$ cat src/rtl/vc_demux_pop_pkg.sv
// Shared transmission-layer definitions: default word width and FSM encodings.
package vc_demux_pop_pkg;

  localparam int unsigned DW_DEFAULT = 6;
  localparam int unsigned CNT_W      = 8;

  typedef enum logic [1:0] {
    ST_IDLE   = 2'd0,
    ST_ACTIVE = 2'd1,
    ST_HOLD   = 2'd2
  } vc_state_e;

endpackage

$ cat src/rtl/vc_skid_reg.sv
// One-entry skid buffer holding a word whose destination VC was full.
module vc_skid_reg
  import vc_demux_pop_pkg::*;
#(
  parameter int unsigned DW = DW_DEFAULT
) (
  input  logic          clk,
  input  logic          reset,
  input  logic          load,
  input  logic          drain,
  input  logic [DW-1:0] load_data,
  output logic [DW-1:0] data,
  output logic          vld,
  output logic          tgt
);

  logic [DW-1:0] data_q, data_d;
  logic          vld_q, vld_d;
  logic          tgt_q, tgt_d;

  // Load captures word and its routing bit; drain empties the entry.
  always_comb begin
    data_d = data_q;
    vld_d  = vld_q;
    tgt_d  = tgt_q;
    if (drain) begin
      data_d = '0;
      vld_d  = 1'b0;
      tgt_d  = 1'b0;
    end
    if (load) begin
      data_d = load_data;
      vld_d  = 1'b1;
      tgt_d  = load_data[DW-1];
    end
  end

  // Entry storage; reset discards any held word.
  always_ff @(posedge clk) begin
    if (reset) begin
      data_q <= '0;
      vld_q  <= 1'b0;
      tgt_q  <= 1'b0;
    end else begin
      data_q <= data_d;
      vld_q  <= vld_d;
      tgt_q  <= tgt_d;
    end
  end

  assign data = data_q;
  assign vld  = vld_q;
  assign tgt  = tgt_q;

endmodule

$ cat src/rtl/vc_demux_pop.sv
// Pops the main FIFO and steers each word to VC0/VC1 by its top bit,
// stalling through a skid entry when the destination VC is full.
module vc_demux_pop
  import vc_demux_pop_pkg::*;
#(
  parameter int unsigned DW = DW_DEFAULT
) (
  input  logic             clk,
  input  logic             reset,
  input  logic [DW-1:0]    main_data,
  input  logic             main_empty,
  input  logic             vc0_almost_full,
  input  logic             vc1_almost_full,
  input  logic             vc0_full,
  input  logic             vc1_full,
  output logic             main_pop,
  output logic [DW-1:0]    vc0_data,
  output logic [DW-1:0]    vc1_data,
  output logic             vc0_push,
  output logic             vc1_push,
  output logic [CNT_W-1:0] cnt_vc0,
  output logic [CNT_W-1:0] cnt_vc1,
  output logic             idle
);

  vc_state_e state_q, state_d;

  logic             pop_dly_q, pop_dly_d;
  logic [DW-1:0]    vc0_data_q, vc0_data_d;
  logic [DW-1:0]    vc1_data_q, vc1_data_d;
  logic             vc0_push_q, vc0_push_d;
  logic             vc1_push_q, vc1_push_d;
  logic [CNT_W-1:0] cnt_vc0_q, cnt_vc0_d;
  logic [CNT_W-1:0] cnt_vc1_q, cnt_vc1_d;

  logic          skid_load, skid_drain;
  logic [DW-1:0] skid_data;
  logic          skid_vld, skid_tgt;
  logic          in_full_c, skid_full_c;

  // Destination-full flags for the arriving word and for the held word.
  assign in_full_c   = main_data[DW-1] ? vc1_full : vc0_full;
  assign skid_full_c = skid_tgt ? vc1_full : vc0_full;

  vc_skid_reg #(.DW(DW)) u_skid (
    .clk       (clk),
    .reset     (reset),
    .load      (skid_load),
    .drain     (skid_drain),
    .load_data (main_data),
    .data      (skid_data),
    .vld       (skid_vld),
    .tgt       (skid_tgt)
  );

  // State register.
  always_ff @(posedge clk) begin
    if (reset) state_q <= ST_IDLE;
    else       state_q <= state_d;
  end

  // Next-state: HOLD on a blocked arrival, leave HOLD once the skid word drains.
  always_comb begin
    state_d = state_q;
    unique case (state_q)
      ST_IDLE: begin
        if (!main_empty) state_d = ST_ACTIVE;
      end
      ST_ACTIVE: begin
        if (pop_dly_q && in_full_c)        state_d = ST_HOLD;
        else if (main_empty && !pop_dly_q) state_d = ST_IDLE;
      end
      ST_HOLD: begin
        if (skid_vld && !skid_full_c) state_d = main_empty ? ST_IDLE : ST_ACTIVE;
      end
      default: state_d = ST_IDLE;
    endcase
  end

  // Outputs: pop gating, routing of the arriving or held word, counters.
  always_comb begin
    main_pop   = 1'b0;
    vc0_data_d = '0;
    vc1_data_d = '0;
    vc0_push_d = 1'b0;
    vc1_push_d = 1'b0;
    skid_load  = 1'b0;
    skid_drain = 1'b0;

    // Destination unknown before the read, so both almost-full flags gate the pop;
    // a blocked arrival also suppresses the pop so only one word is ever in flight.
    main_pop = !reset && (state_q == ST_ACTIVE) && !main_empty &&
               !vc0_almost_full && !vc1_almost_full &&
               !(pop_dly_q && in_full_c);

    if (pop_dly_q) begin
      if (in_full_c) begin
        skid_load = 1'b1;
      end else if (main_data[DW-1]) begin
        vc1_data_d = main_data;
        vc1_push_d = 1'b1;
      end else begin
        vc0_data_d = main_data;
        vc0_push_d = 1'b1;
      end
    end else if (skid_vld && !skid_full_c) begin
      skid_drain = 1'b1;
      if (skid_tgt) begin
        vc1_data_d = skid_data;
        vc1_push_d = 1'b1;
      end else begin
        vc0_data_d = skid_data;
        vc0_push_d = 1'b1;
      end
    end

    pop_dly_d = main_pop;
    cnt_vc0_d = cnt_vc0_q + CNT_W'(vc0_push_d);
    cnt_vc1_d = cnt_vc1_q + CNT_W'(vc1_push_d);
  end

  // Registered datapath: in-flight flag, VC write ports, counters.
  always_ff @(posedge clk) begin
    if (reset) begin
      pop_dly_q  <= 1'b0;
      vc0_data_q <= '0;
      vc1_data_q <= '0;
      vc0_push_q <= 1'b0;
      vc1_push_q <= 1'b0;
      cnt_vc0_q  <= '0;
      cnt_vc1_q  <= '0;
    end else begin
      pop_dly_q  <= pop_dly_d;
      vc0_data_q <= vc0_data_d;
      vc1_data_q <= vc1_data_d;
      vc0_push_q <= vc0_push_d;
      vc1_push_q <= vc1_push_d;
      cnt_vc0_q  <= cnt_vc0_d;
      cnt_vc1_q  <= cnt_vc1_d;
    end
  end

  // A fresh arrival can never coincide with a held word.
  a_no_pop_in_hold : assert property (@(posedge clk) disable iff (reset)
    !(pop_dly_q && skid_vld));

  assign vc0_data = vc0_data_q;
  assign vc1_data = vc1_data_q;
  assign vc0_push = vc0_push_q;
  assign vc1_push = vc1_push_q;
  assign cnt_vc0  = cnt_vc0_q;
  assign cnt_vc1  = cnt_vc1_q;
  assign idle     = (state_q == ST_IDLE);

endmodule
$ cat config.mk
export PLATFORM = ihp-sg13g2
export DESIGN_NAME = vc_demux_pop
export DESIGN_NICKNAME = d
export VERILOG_FILES = /design/src/rtl/vc_demux_pop_pkg.sv /design/src/rtl/vc_skid_reg.sv /design/src/rtl/vc_demux_pop.sv
export SDC_FILE = /design/constraint.sdc
export NUM_CORES = 1
export LEC_CHECK = 0
export BUFFER_PORTS_ARGS = -buffer_cell sg13g2_buf_2
export CAP_MARGIN = 20
export CELL_PAD_IN_SITES_DETAIL_PLACEMENT = 1
export CELL_PAD_IN_SITES_GLOBAL_PLACEMENT = 2
export CORE_UTILIZATION = 33
export CTS_CLUSTER_SIZE = 7
export DETAILED_ROUTE_END_ITERATION = 10
export PLACE_DENSITY_LB_ADDON = 0.2
export SYNTH_ARGS = -nofsm -noshare
export SYNTH_HDL_FRONTEND = slang
export SYNTH_SLANG_ARGS = --single-unit
$ cat constraint.sdc
create_clock -name clk -period 1.03 [get_ports clk]
set_input_delay 0.2575 -clock clk [delete_from_list [all_inputs] [get_ports clk]]
set_output_delay 0.2575 -clock clk [all_outputs]
set_load 0.01 [all_outputs]
==> flow_summary.ini, run 1 <==
[finish]
multiInputGateArea_sq_um = 1437
layout.nets = 336
seqCellArea_sq_um = 1963
layout-drive-gt1-share = 0.2492
diodes = 0
syn2layout_area_growth_pct = 31.02
fillCellCount = 758

[sta]
tightestPinTransition_ns = 0.2221
finalMaxSlewViolations = 0
finClkSkew_ns = 0.003417
finalHoldWorstSlack_ns = 0.2338
setup_tns_ns = -0.09196
drv_fanout = 0
period_needed_ns = 1.091
hold_violations = 0
layout_setup_ws_ns = -0.06106
setup_viol = 3
period_share = 1.059
max_freq_mhz = 916.5
rsz0062_at_grt = true
max-slew-margin-rel = 0.9114

[placement]
dp_slack_ns = -0.08591
routabilityCongestion = 0.4829
hpwl_um = 5413
io_buffers = 44

[critical_path]
start_kind = flip-flop
critical_path_peak_fanout = 5
cp-end-kind = flip-flop
critPathRequiredTime_ns = 1.14
crit_type = reg2reg
critical_path_arrival_ns = 1.20

[synth]
yosys.area.top_type = dfrbpq_1
netlist_area_sq_um = 3533
yosys.area.top_type_share = 0.5548
synth.area.top_cells = dfrbpq_1, nor2_1, mux2_1, a22oi_1, o21ai_1
ys_seq_area_frac = 0.5548
yosys-top-cells-count = dfrbpq_1, nor2_1, inv_1, o21ai_1, a22oi_1
syn_avg_cell_area_sq_um = 17.66
yosysMostFrequentCell = dfrbpq_1
ys_ff_latch = 40
ys.flop_type = dfrbpq_1
synth.distinct_cells = 30
synth_warnings = 1
synthCells = 200

[outcome]
status = finished, violations left
violations = setup timing

[floorplan]
core-area_sq_um = 10530
io_pins = 45
row_count = 27
die_area_sq_um = 19170
initial_core_util = 0.3354
die_w_um = 138.5
tap_cells = 0
die_h_um = 138.5

[pwr]
total_leakage_power_nw = 354.8
vdd_drop_max_mv = 4.531
p_total_mw = 2.880
p_per_area_nw_per_um2 = 622.2

[global_route]
grt.total_usage = 0.05279
overflow = 0
grt_antenna_before_repair = 0
grt_use_metal2 = 0.1400
use_metal3 = 0.07886
metal4_usage = 0
grt_pass1_vias = 1851
grt_start_max_net_pins = 9
grt_pass1_wl_um = 11410
grt-busiest-layer = Metal2

[clocking]
path_clk_slew_ns = 0.04
htreeDepth = 3
clockBufferDepth = 2
clockRootBuffer = buf_4
cts.sinks = 40
insertion_delay_ns = 0.23
cts_made_buffers = 9
hold_buffers = 0
cts_tree = done

[route]
vias = 1650
routedWlPerCell_um = 21.72
drt-total-wl_um = 6971
first_pass_iters = 4
ant_nets = 0
drt_iter0_markers = 85
drc = 0
vias_per_cell = 5.140

[hold_path]
min_path_type = in2reg

[flow_run]
drv_cap = 0
==> per-layer routing <==
metal   vias to the layer above  routed length [um]
Metal1                      931                   -
Metal2                      709                4008
Metal3                       10                2918
Metal4                        0                  44
Metal5                        -                   0
==> worst max-delay path, stage by stage, from the launching register on <==
cell      delay, ns
dfrbpq_2       0.19
buf_2          0.09
nor2b_2        0.11
a22oi_1        0.16
buf_1          0.12
nor4_2         0.12
mux2_1         0.20
==> sequential cells by signal (all words and copies together), names as in the netlist <==
register and cells:
cnt_vc0 8, cnt_vc1 8, vc0_data 6, vc1_data 6, u_skid.data 5, state_q 2, pop_dly_q 1, u_skid.tgt 1
u_skid.vld 1, vc0_push 1, vc1_push 1
==> cell usage in the layout, fill, tap and decap left out <==
cell and count:
a21oi_2 2, a21oi_1 8, or3_1 9, nand3_1 2, a221oi_1 1, buf_4 11, nor2_2 1, dfrbpq_1 38
tiehi 40, nor4_2 3, a21o_2 1, or2_2 1, nor4_1 8, a21o_1 6, nand2_1 6, tielo 1
buf_1 28, o21ai_1 13, buf_8 1, and2_1 4, and2_2 1, or3_2 1, nor2_1 27, xnor2_1 2
nor3_1 2, nor3_2 3, nand4_1 2, a22oi_1 11, nand2b_2 1, inv_1 15, nand2b_1 3, nor2b_2 1
nand3b_1 1, buf_2 51, dfrbpq_2 2, mux2_1 8, nor2b_1 6
==> stage by stage <==
step	cells	area, sq um	utilization
global route	321	4629	0.4394
global placement	310	4396	0.4174
finish	321	4629	0.4394
floorplan	239	3827	-
detailed placement	310	4396	0.4174
CTS	320	4565	0.4334
==> kinds of logic after synthesis <==
logic type,synth area share
XOR/XNOR,0.008219
other,0.004109
multiplexers,0.04109
flip-flops,0.5548
AO/OA/AOI/OAI,0.1226
buffers and inverters,0.05394
AND/OR/NAND/NOR,0.2152
==> repair_timing <==
action / 4_1_cts / 5_1_grt
setup endpoints to repair: 6 / 27
pin swaps: 5 / 1
gates resized for setup: 7 / 11
setup buffers: 1 / 1
==> cell type report <==
type,instances,area share
clock buffers,9,0.02822
inverters,15,0.01764
multi-input cells,134,0.3105
flip-flops and latches,40,0.4241
tie cells,41,0.06429
repair buffers,82,0.1552
==> where the power goes <==
group	switching, mW	internal [mW]	total [mW]
Combinational	0.0680	0.0394	0.107
Sequential	0.00367	2.11	2.11
Clock	0.343	0.320	0.664
==> worst paths after layout <==
check                 startpoint             end  slack (ns)  cells past startpoint
hold reg to reg   u_skid.data[1]     vc1_data[1]        0.33                      2
hold / removal      main_data[0]  u_skid.data[0]        0.23                      2
setup reg to reg       pop_dly_q      cnt_vc0[7]       -0.06                      6
setup / recovery       pop_dly_q      cnt_vc0[7]       -0.06                      6
No activity file was read; power rests on OpenSTA's default activity.
==> inputs of run 2 (changes only) <==
ABC_AREA = 1   (was unset)
BUFFER_PORTS_ARGS = unset   (was -buffer_cell sg13g2_buf_2)
CORE_UTILIZATION = 36   (was 33)
DONT_BUFFER_PORTS = 1   (was unset)
SLEW_MARGIN = 40   (was unset)
==> run 2 against run 1 <==
Effect of this change:
- the flow still finishes with violations (setup timing)
- utilization rose by 6.4 points
- first-iteration DRC count fell by 24%
- synthesized cell count fell by 8.0%
- sequential share of layout area rose by 3.6 points
- total power rose by 1.9%
- clock power rose by 15%
- routed wire length rose by 0.53%
- critical path depth rose by 4
- cell area fell by 7.6%
- die area fell by 13%
- clock skew rose by 0.0038 ns
- register-to-register slack got worse by 0.21 ns
- highest routed layer unchanged
==> flow_summary.ini, run 2 <==
[critical_path]
path_cells = inv_4, nand2_2, nand4_1, nand2_2, nand4_1, nor3_2, buf_1, buf_2, o21ai_1, nor2_1
cp-end-kind = flip-flop
start_kind = flip-flop
reg2reg_from = u_skid.tgt
crit_type = reg2reg
cp_slowest_cell = dfrbpq_2
startpoint = u_skid.tgt
critPathRequiredTime_ns = 1.13
critical_path_arrival_ns = 1.40
slowest_delay_ns = 0.23
critical_path_peak_fanout = 4

[global_route]
grt_pass1_wl_um = 10630
overflow = 0
grt_pass1_vias = 1633
grt_antenna_before_repair = 0
grt.total_usage = 0.05981
grt_start_max_net_pins = 38

[placement]
dp_slack_ns = -0.3207
postPlaceCellArea_sq_um = 3700
place_inst = 247
io_buffers = 0
routabilityCongestion = 0.5300
hpwl_um = 5031

[route]
vias = 1497
first_pass_iters = 4
drt_iter0_markers = 65
routedWlPerCell_um = 25.03
drt-total-wl_um = 7008
vias_per_cell = 5.346
drc = 0
ant_nets = 0

[sta]
finalMaxSlewViolations = 0
setup_viol = 14
drv_fanout = 0
period_needed_ns = 1.300
rsz0062_at_grt = true
hold_violations = 0
tightestPinTransition_ns = 0.1613
finClkSkew_ns = 0.007168
finalHoldWorstSlack_ns = 0.07788
period_share = 1.262
max_freq_mhz = 769.5
layout_setup_ws_ns = -0.2696
max-slew-margin-rel = 0.9357

[outcome]
status = finished, violations left
violations = setup timing

[hold_path]
min_path_type = in2reg
min_from = reset

[finish]
final_cells = 280
syn2layout_area_growth_pct = 33.64
diodes = 0
final_common_cell = tiehi
layout.cells.most_common_list = tiehi, buf_1, dfrbpq_1
stdcell_area_sq_um = 4275
layout-drive-gt1-share = 0.2821
layout.nets = 288
seqCellArea_sq_um = 1967
multiInputGateArea_sq_um = 1196
fillCellCount = 583
final_core_util = 0.5034

[clocking]
insertion_delay_ns = 0.23
hold_buffers = 0
path_clk_slew_ns = 0.04
cts_made_buffers = 9
clockRootBuffer = buf_4
cts_tree = done
clockBufferDepth = 2
cts.sinks = 40
htreeDepth = 3

[pwr]
vdd_drop_max_mv = 2.472
total_leakage_power_nw = 256.8
p_per_area_nw_per_um2 = 686.4

[synth]
ys_seq_area_frac = 0.6127
netlist_area_sq_um = 3199
yosys-top-cells-count = dfrbpq_1, nor2_1, inv_1, nor3_1
syn_avg_cell_area_sq_um = 17.38
yosysMostFrequentCell = dfrbpq_1
synthCells = 184
yosys.area.top_type_share = 0.6127
ys_ff_latch = 40
synth.distinct_cells = 26
synth.area.top_cells = dfrbpq_1, nor2_1, a22oi_1, nor3_1, nand2_1
ys.flop_type = dfrbpq_1
synth_warnings = 1
yosys.area.top_type = dfrbpq_1

[floorplan]
row_count = 24
die_h_um = 129.3
die_area_sq_um = 16710
core-area_sq_um = 8491
die_w_um = 129.3
io_pins = 45
initial_core_util = 0.3767
tap_cells = 0

[flow_run]
drv_cap = 0
==> run 2: cell types whose count changed after synthesis, moves of 4 or more <==
cell	before	now
a21o_1	6	1
nor4_1	10	0
nor2_1	28	37
a22oi_1	11	15
mux2_1	8	0
or3_1	9	0
nor2b_2	0	4
o21ai_1	13	1
nor2b_1	7	1
nor3_1	5	16
nand2_1	6	15
==> run 2: critical path: cells and delay by family, from the launching register on <==
kind            cells  cell delay (ns)
flops               1             0.23
buf+inv             3             0.22
compound gates      1             0.07
simple gates        6             0.65
==> run 2: final timing paths <==
check,end,slack [ns],cells after the start
worst max-delay path,cnt_vc1[5],-0.27,10
worst min register to register,state_q[1],0.33,2
worst min-delay path,state_q[1],0.08,1
worst max register to register,cnt_vc1[5],-0.27,10
==> run 2: metal layers <==
| metal | GRT usage | wire [um] | share of wire |
|---|---|---|---|
| Metal3 | 0.08507 | 2818 | 0.40 |
| Metal2 | 0.1636 | 4062 | 0.58 |
| Metal4 | 0 | 127 | 0.018 |
| Metal5 | 0 | 0 | 0 |
==> run 2: layout make-up <==
type,count,share of cell area
repair buffers,45,0.1036
clock buffers,16,0.04244
flip-flops and latches,40,0.4601
tie cells,41,0.06961
inverters,21,0.04457
multi-input cells,117,0.2797
==> run 2: cells by family (layout without fill, tap and decap cells) <==
logic type      Yosys count  in the layout  synth area share
other cells               2             41          0.004539
compound gates           27             27           0.08776
simple gates             90             90            0.2439
flops                    40             40            0.6127
buf+inv                  25             82           0.05106
==> run 2: metrics by stage <==
| step | TNS, ns | total power [mW] |
|---|---|---|
| 2_1_floorplan | -0.7903 | 2.186 |
| 3_3_place_gp | -1.269 | 2.182 |
| 3_5_place_dp | -2.087 | 2.184 |
| 4_1_cts | -2.942 | 2.957 |
| 5_1_grt | -3.437 | 3.027 |
| 6_report | -2.237 | 2.934 |
==> run 2: report_power, final <==
group | total (mW) | internal [mW] | switching [mW]
registers | 2.11 | 2.11 | 0.00591
clock network | 0.762 | 0.396 | 0.365
logic | 0.0610 | 0.0198 | 0.0412
total | 2.93 | 2.52 | 0.413
==> run 2: repair_timing <==
| item | 4_1_cts | 5_1_grt |
|---|---|---|
| setup buffers | 28 | 13 |
| resized for setup | 31 | 35 |
| endpoints found under the setup margin | 17 | 34 |
| pin swaps | 15 | 16 |
==> inputs of run 3 (changes only) <==
CORE_ASPECT_RATIO = 1.5   (was unset)
==> run 3 against run 2 <==
Effect of this change:
- the run still ends with setup timing unresolved
- count of clock-buffer cells in the layout did not move
- clock skew decreased by 0.0015 ns
- flip-flop and latch count unchanged
- via count shrank 2.0%
- cell area barely moved
- non-clock buffer count up 3
- largest cell class unchanged
- highest routed layer unchanged
- register-to-register slack better by 0.03 ns
- worst setup slack gained 0.030 ns
==> flow_summary.ini, run 3 (synthesized netlist as in run 2, its figures left out) <==
[clocking]
path_clk_slew_ns = 0.05
cts.sinks = 40
insertion_delay_ns = 0.23
cts_tree = done
clockBufferDepth = 2
cts_made_buffers = 9
clockRootBuffer = buf_4
htreeDepth = 3

[pwr]
vdd_drop_max_mv = 7.136
switching_power_uw = 405.8
p_clk_frac = 0.257
total_leakage_power_nw = 264.1
p_per_area_nw_per_um2 = 684.7
switching_share = 0.1385
power_frac_seq = 0.721
internal-power_mw = 2.523
combPwrFrac = 0.022

[floorplan]
die_h_um = 150.5
initial_core_util = 0.3696
tap_cells = 0
die_w_um = 112.0
core-area_sq_um = 8655
row_count = 30
die_area_sq_um = 16850
io_pins = 45

[finish]
layout.cells.most_common_list = tiehi, buf_1, dfrbpq_1
syn2layout_area_growth_pct = 33.75
final_common_cell = tiehi
diodes = 0
layout-drive-gt1-share = 0.2898
layout.nets = 291
final_cells = 283
fillCellCount = 605

[critical_path]
critPathRequiredTime_ns = 1.14
crit_type = reg2reg
critical_path_arrival_ns = 1.38
worst_path_most_repeated_cell = nand4_1
critical_path_peak_fanout = 5
path_cells = inv_4, a21oi_2, nand4_1, nand2_2, nand4_1, nor3_2, nand3_1, nand2b_2, nor2b_2
start_kind = flip-flop
cp_slowest_cell = dfrbpq_2
slowest_delay_ns = 0.22
cp-end-kind = flip-flop

[global_route]
grt_pass1_wl_um = 10660
metal4_usage = 0
overflow = 0
grt-busiest-layer = Metal2
grt_antenna_before_repair = 0
grt.total_usage = 0.05964
grt_start_max_net_pins = 38
grt_pass1_vias = 1574
use_metal3 = 0.07220
grt_use_metal2 = 0.1809

[sta]
setup_viol = 15
tightestPinTransition_ns = 0.1646
hold_violations = 0
period_needed_ns = 1.269
finalHoldWorstSlack_ns = 0.07699
finClkSkew_ns = 0.005680
drv_fanout = 0
max-slew-margin-rel = 0.9343
period_share = 1.232
layout_setup_ws_ns = -0.2393
rsz0062_at_grt = true
finalMaxSlewViolations = 0
max_freq_mhz = 787.8

[route]
first_pass_iters = 4
vias = 1467
drt-total-wl_um = 6634
ant_nets = 0
vias_per_cell = 5.184
drc = 0
drt_iter0_markers = 76
routedWlPerCell_um = 23.44

[placement]
hpwl_um = 4888
place_inst = 252
io_buffers = 0
routabilityCongestion = 0.4789

[outcome]
violations = setup timing
status = finished, violations left

[flow_run]
drv_cap = 0

[hold_path]
min_path_type = in2reg
==> run 3: changes by cell type in the layout (fill, tap and decap cells not counted), sizes merged <==
cell / before / now
buf: 61 / 64
==> run 3: metrics by stage <==
| stage | area (sq um) | power, mW | setup TNS [ns] | utilization | setup slack [ns] |
|---|---|---|---|---|---|
| 2_1_floorplan | 3524 | 2.186 | -0.7903 | - | -0.2170 |
| 3_3_place_gp | 3743 | 2.183 | -1.266 | 0.4325 | -0.1886 |
| 3_5_place_dp | 3743 | 2.186 | -1.942 | 0.4325 | -0.2584 |
| 4_1_cts | 4182 | 2.947 | -2.365 | 0.4832 | -0.2265 |
| 5_1_grt | 4278 | 3.042 | -3.714 | 0.4943 | -0.3651 |
| 6_report | 4278 | 2.929 | -1.903 | 0.4943 | -0.2393 |
==> run 3: critical path: cells and delay by family (launching register included) <==
| kind | cells | cell delay (ns) |
|---|---|---|
| and+or+nand+nor | 7 | 0.82 |
| DFF | 1 | 0.22 |
| AOI/OAI and AO/OA | 1 | 0.08 |
| buffers and inverters | 1 | 0.03 |
==> run 3: power groups by stage <==
stage | Sequential (mW) | Clock (mW) | Combinational [mW]
finish | 2.11 | 0.754 | 0.0644
global route | 2.11 | 0.861 | 0.0738
CTS | 2.11 | 0.784 | 0.0543
detailed placement | 2.14 | 0 | 0.0493
global placement | 2.14 | 0 | 0.0470
floorplan | 2.14 | 0 | 0.0500
==> run 3: worst paths after layout <==
check / to / start / slack [ns] / cells after the start
max reg2reg: cnt_vc1[7] / u_skid.vld / -0.24 / 9
min: state_q[1] / reset / 0.08 / 1
min reg2reg: u_skid.data[2] / u_skid.data[2] / 0.33 / 2
max: cnt_vc1[7] / u_skid.vld / -0.24 / 9
==> run 3: routing by layer <==
metal	vias to the layer above	wire, um
Metal3	16	2239
Metal2	655	4317
Metal4	0	77
Metal5	-	0
Metal1	796	-
==> run 3: layout make-up <==
| type | instances | area (sq um) | area share |
|---|---|---|---|
| Clock buffer | 16 | 181.4 | 0.04241 |
| Multi-Input combinational cell | 117 | 1207 | 0.2820 |
| Timing Repair Buffer | 48 | 450.0 | 0.1052 |
| Sequential cell | 40 | 1965 | 0.4593 |
| Inverter | 21 | 177.8 | 0.04156 |
| Tie cell | 41 | 297.6 | 0.06955 |
==> run 3: what timing repair did <==
item / 4_1_cts / 5_1_grt
pin swaps: 11 / 15
setup endpoints to repair: 18 / 35
setup buffers: 29 / 9
hold buffers: 0 / 0
resized for setup: 20 / 39
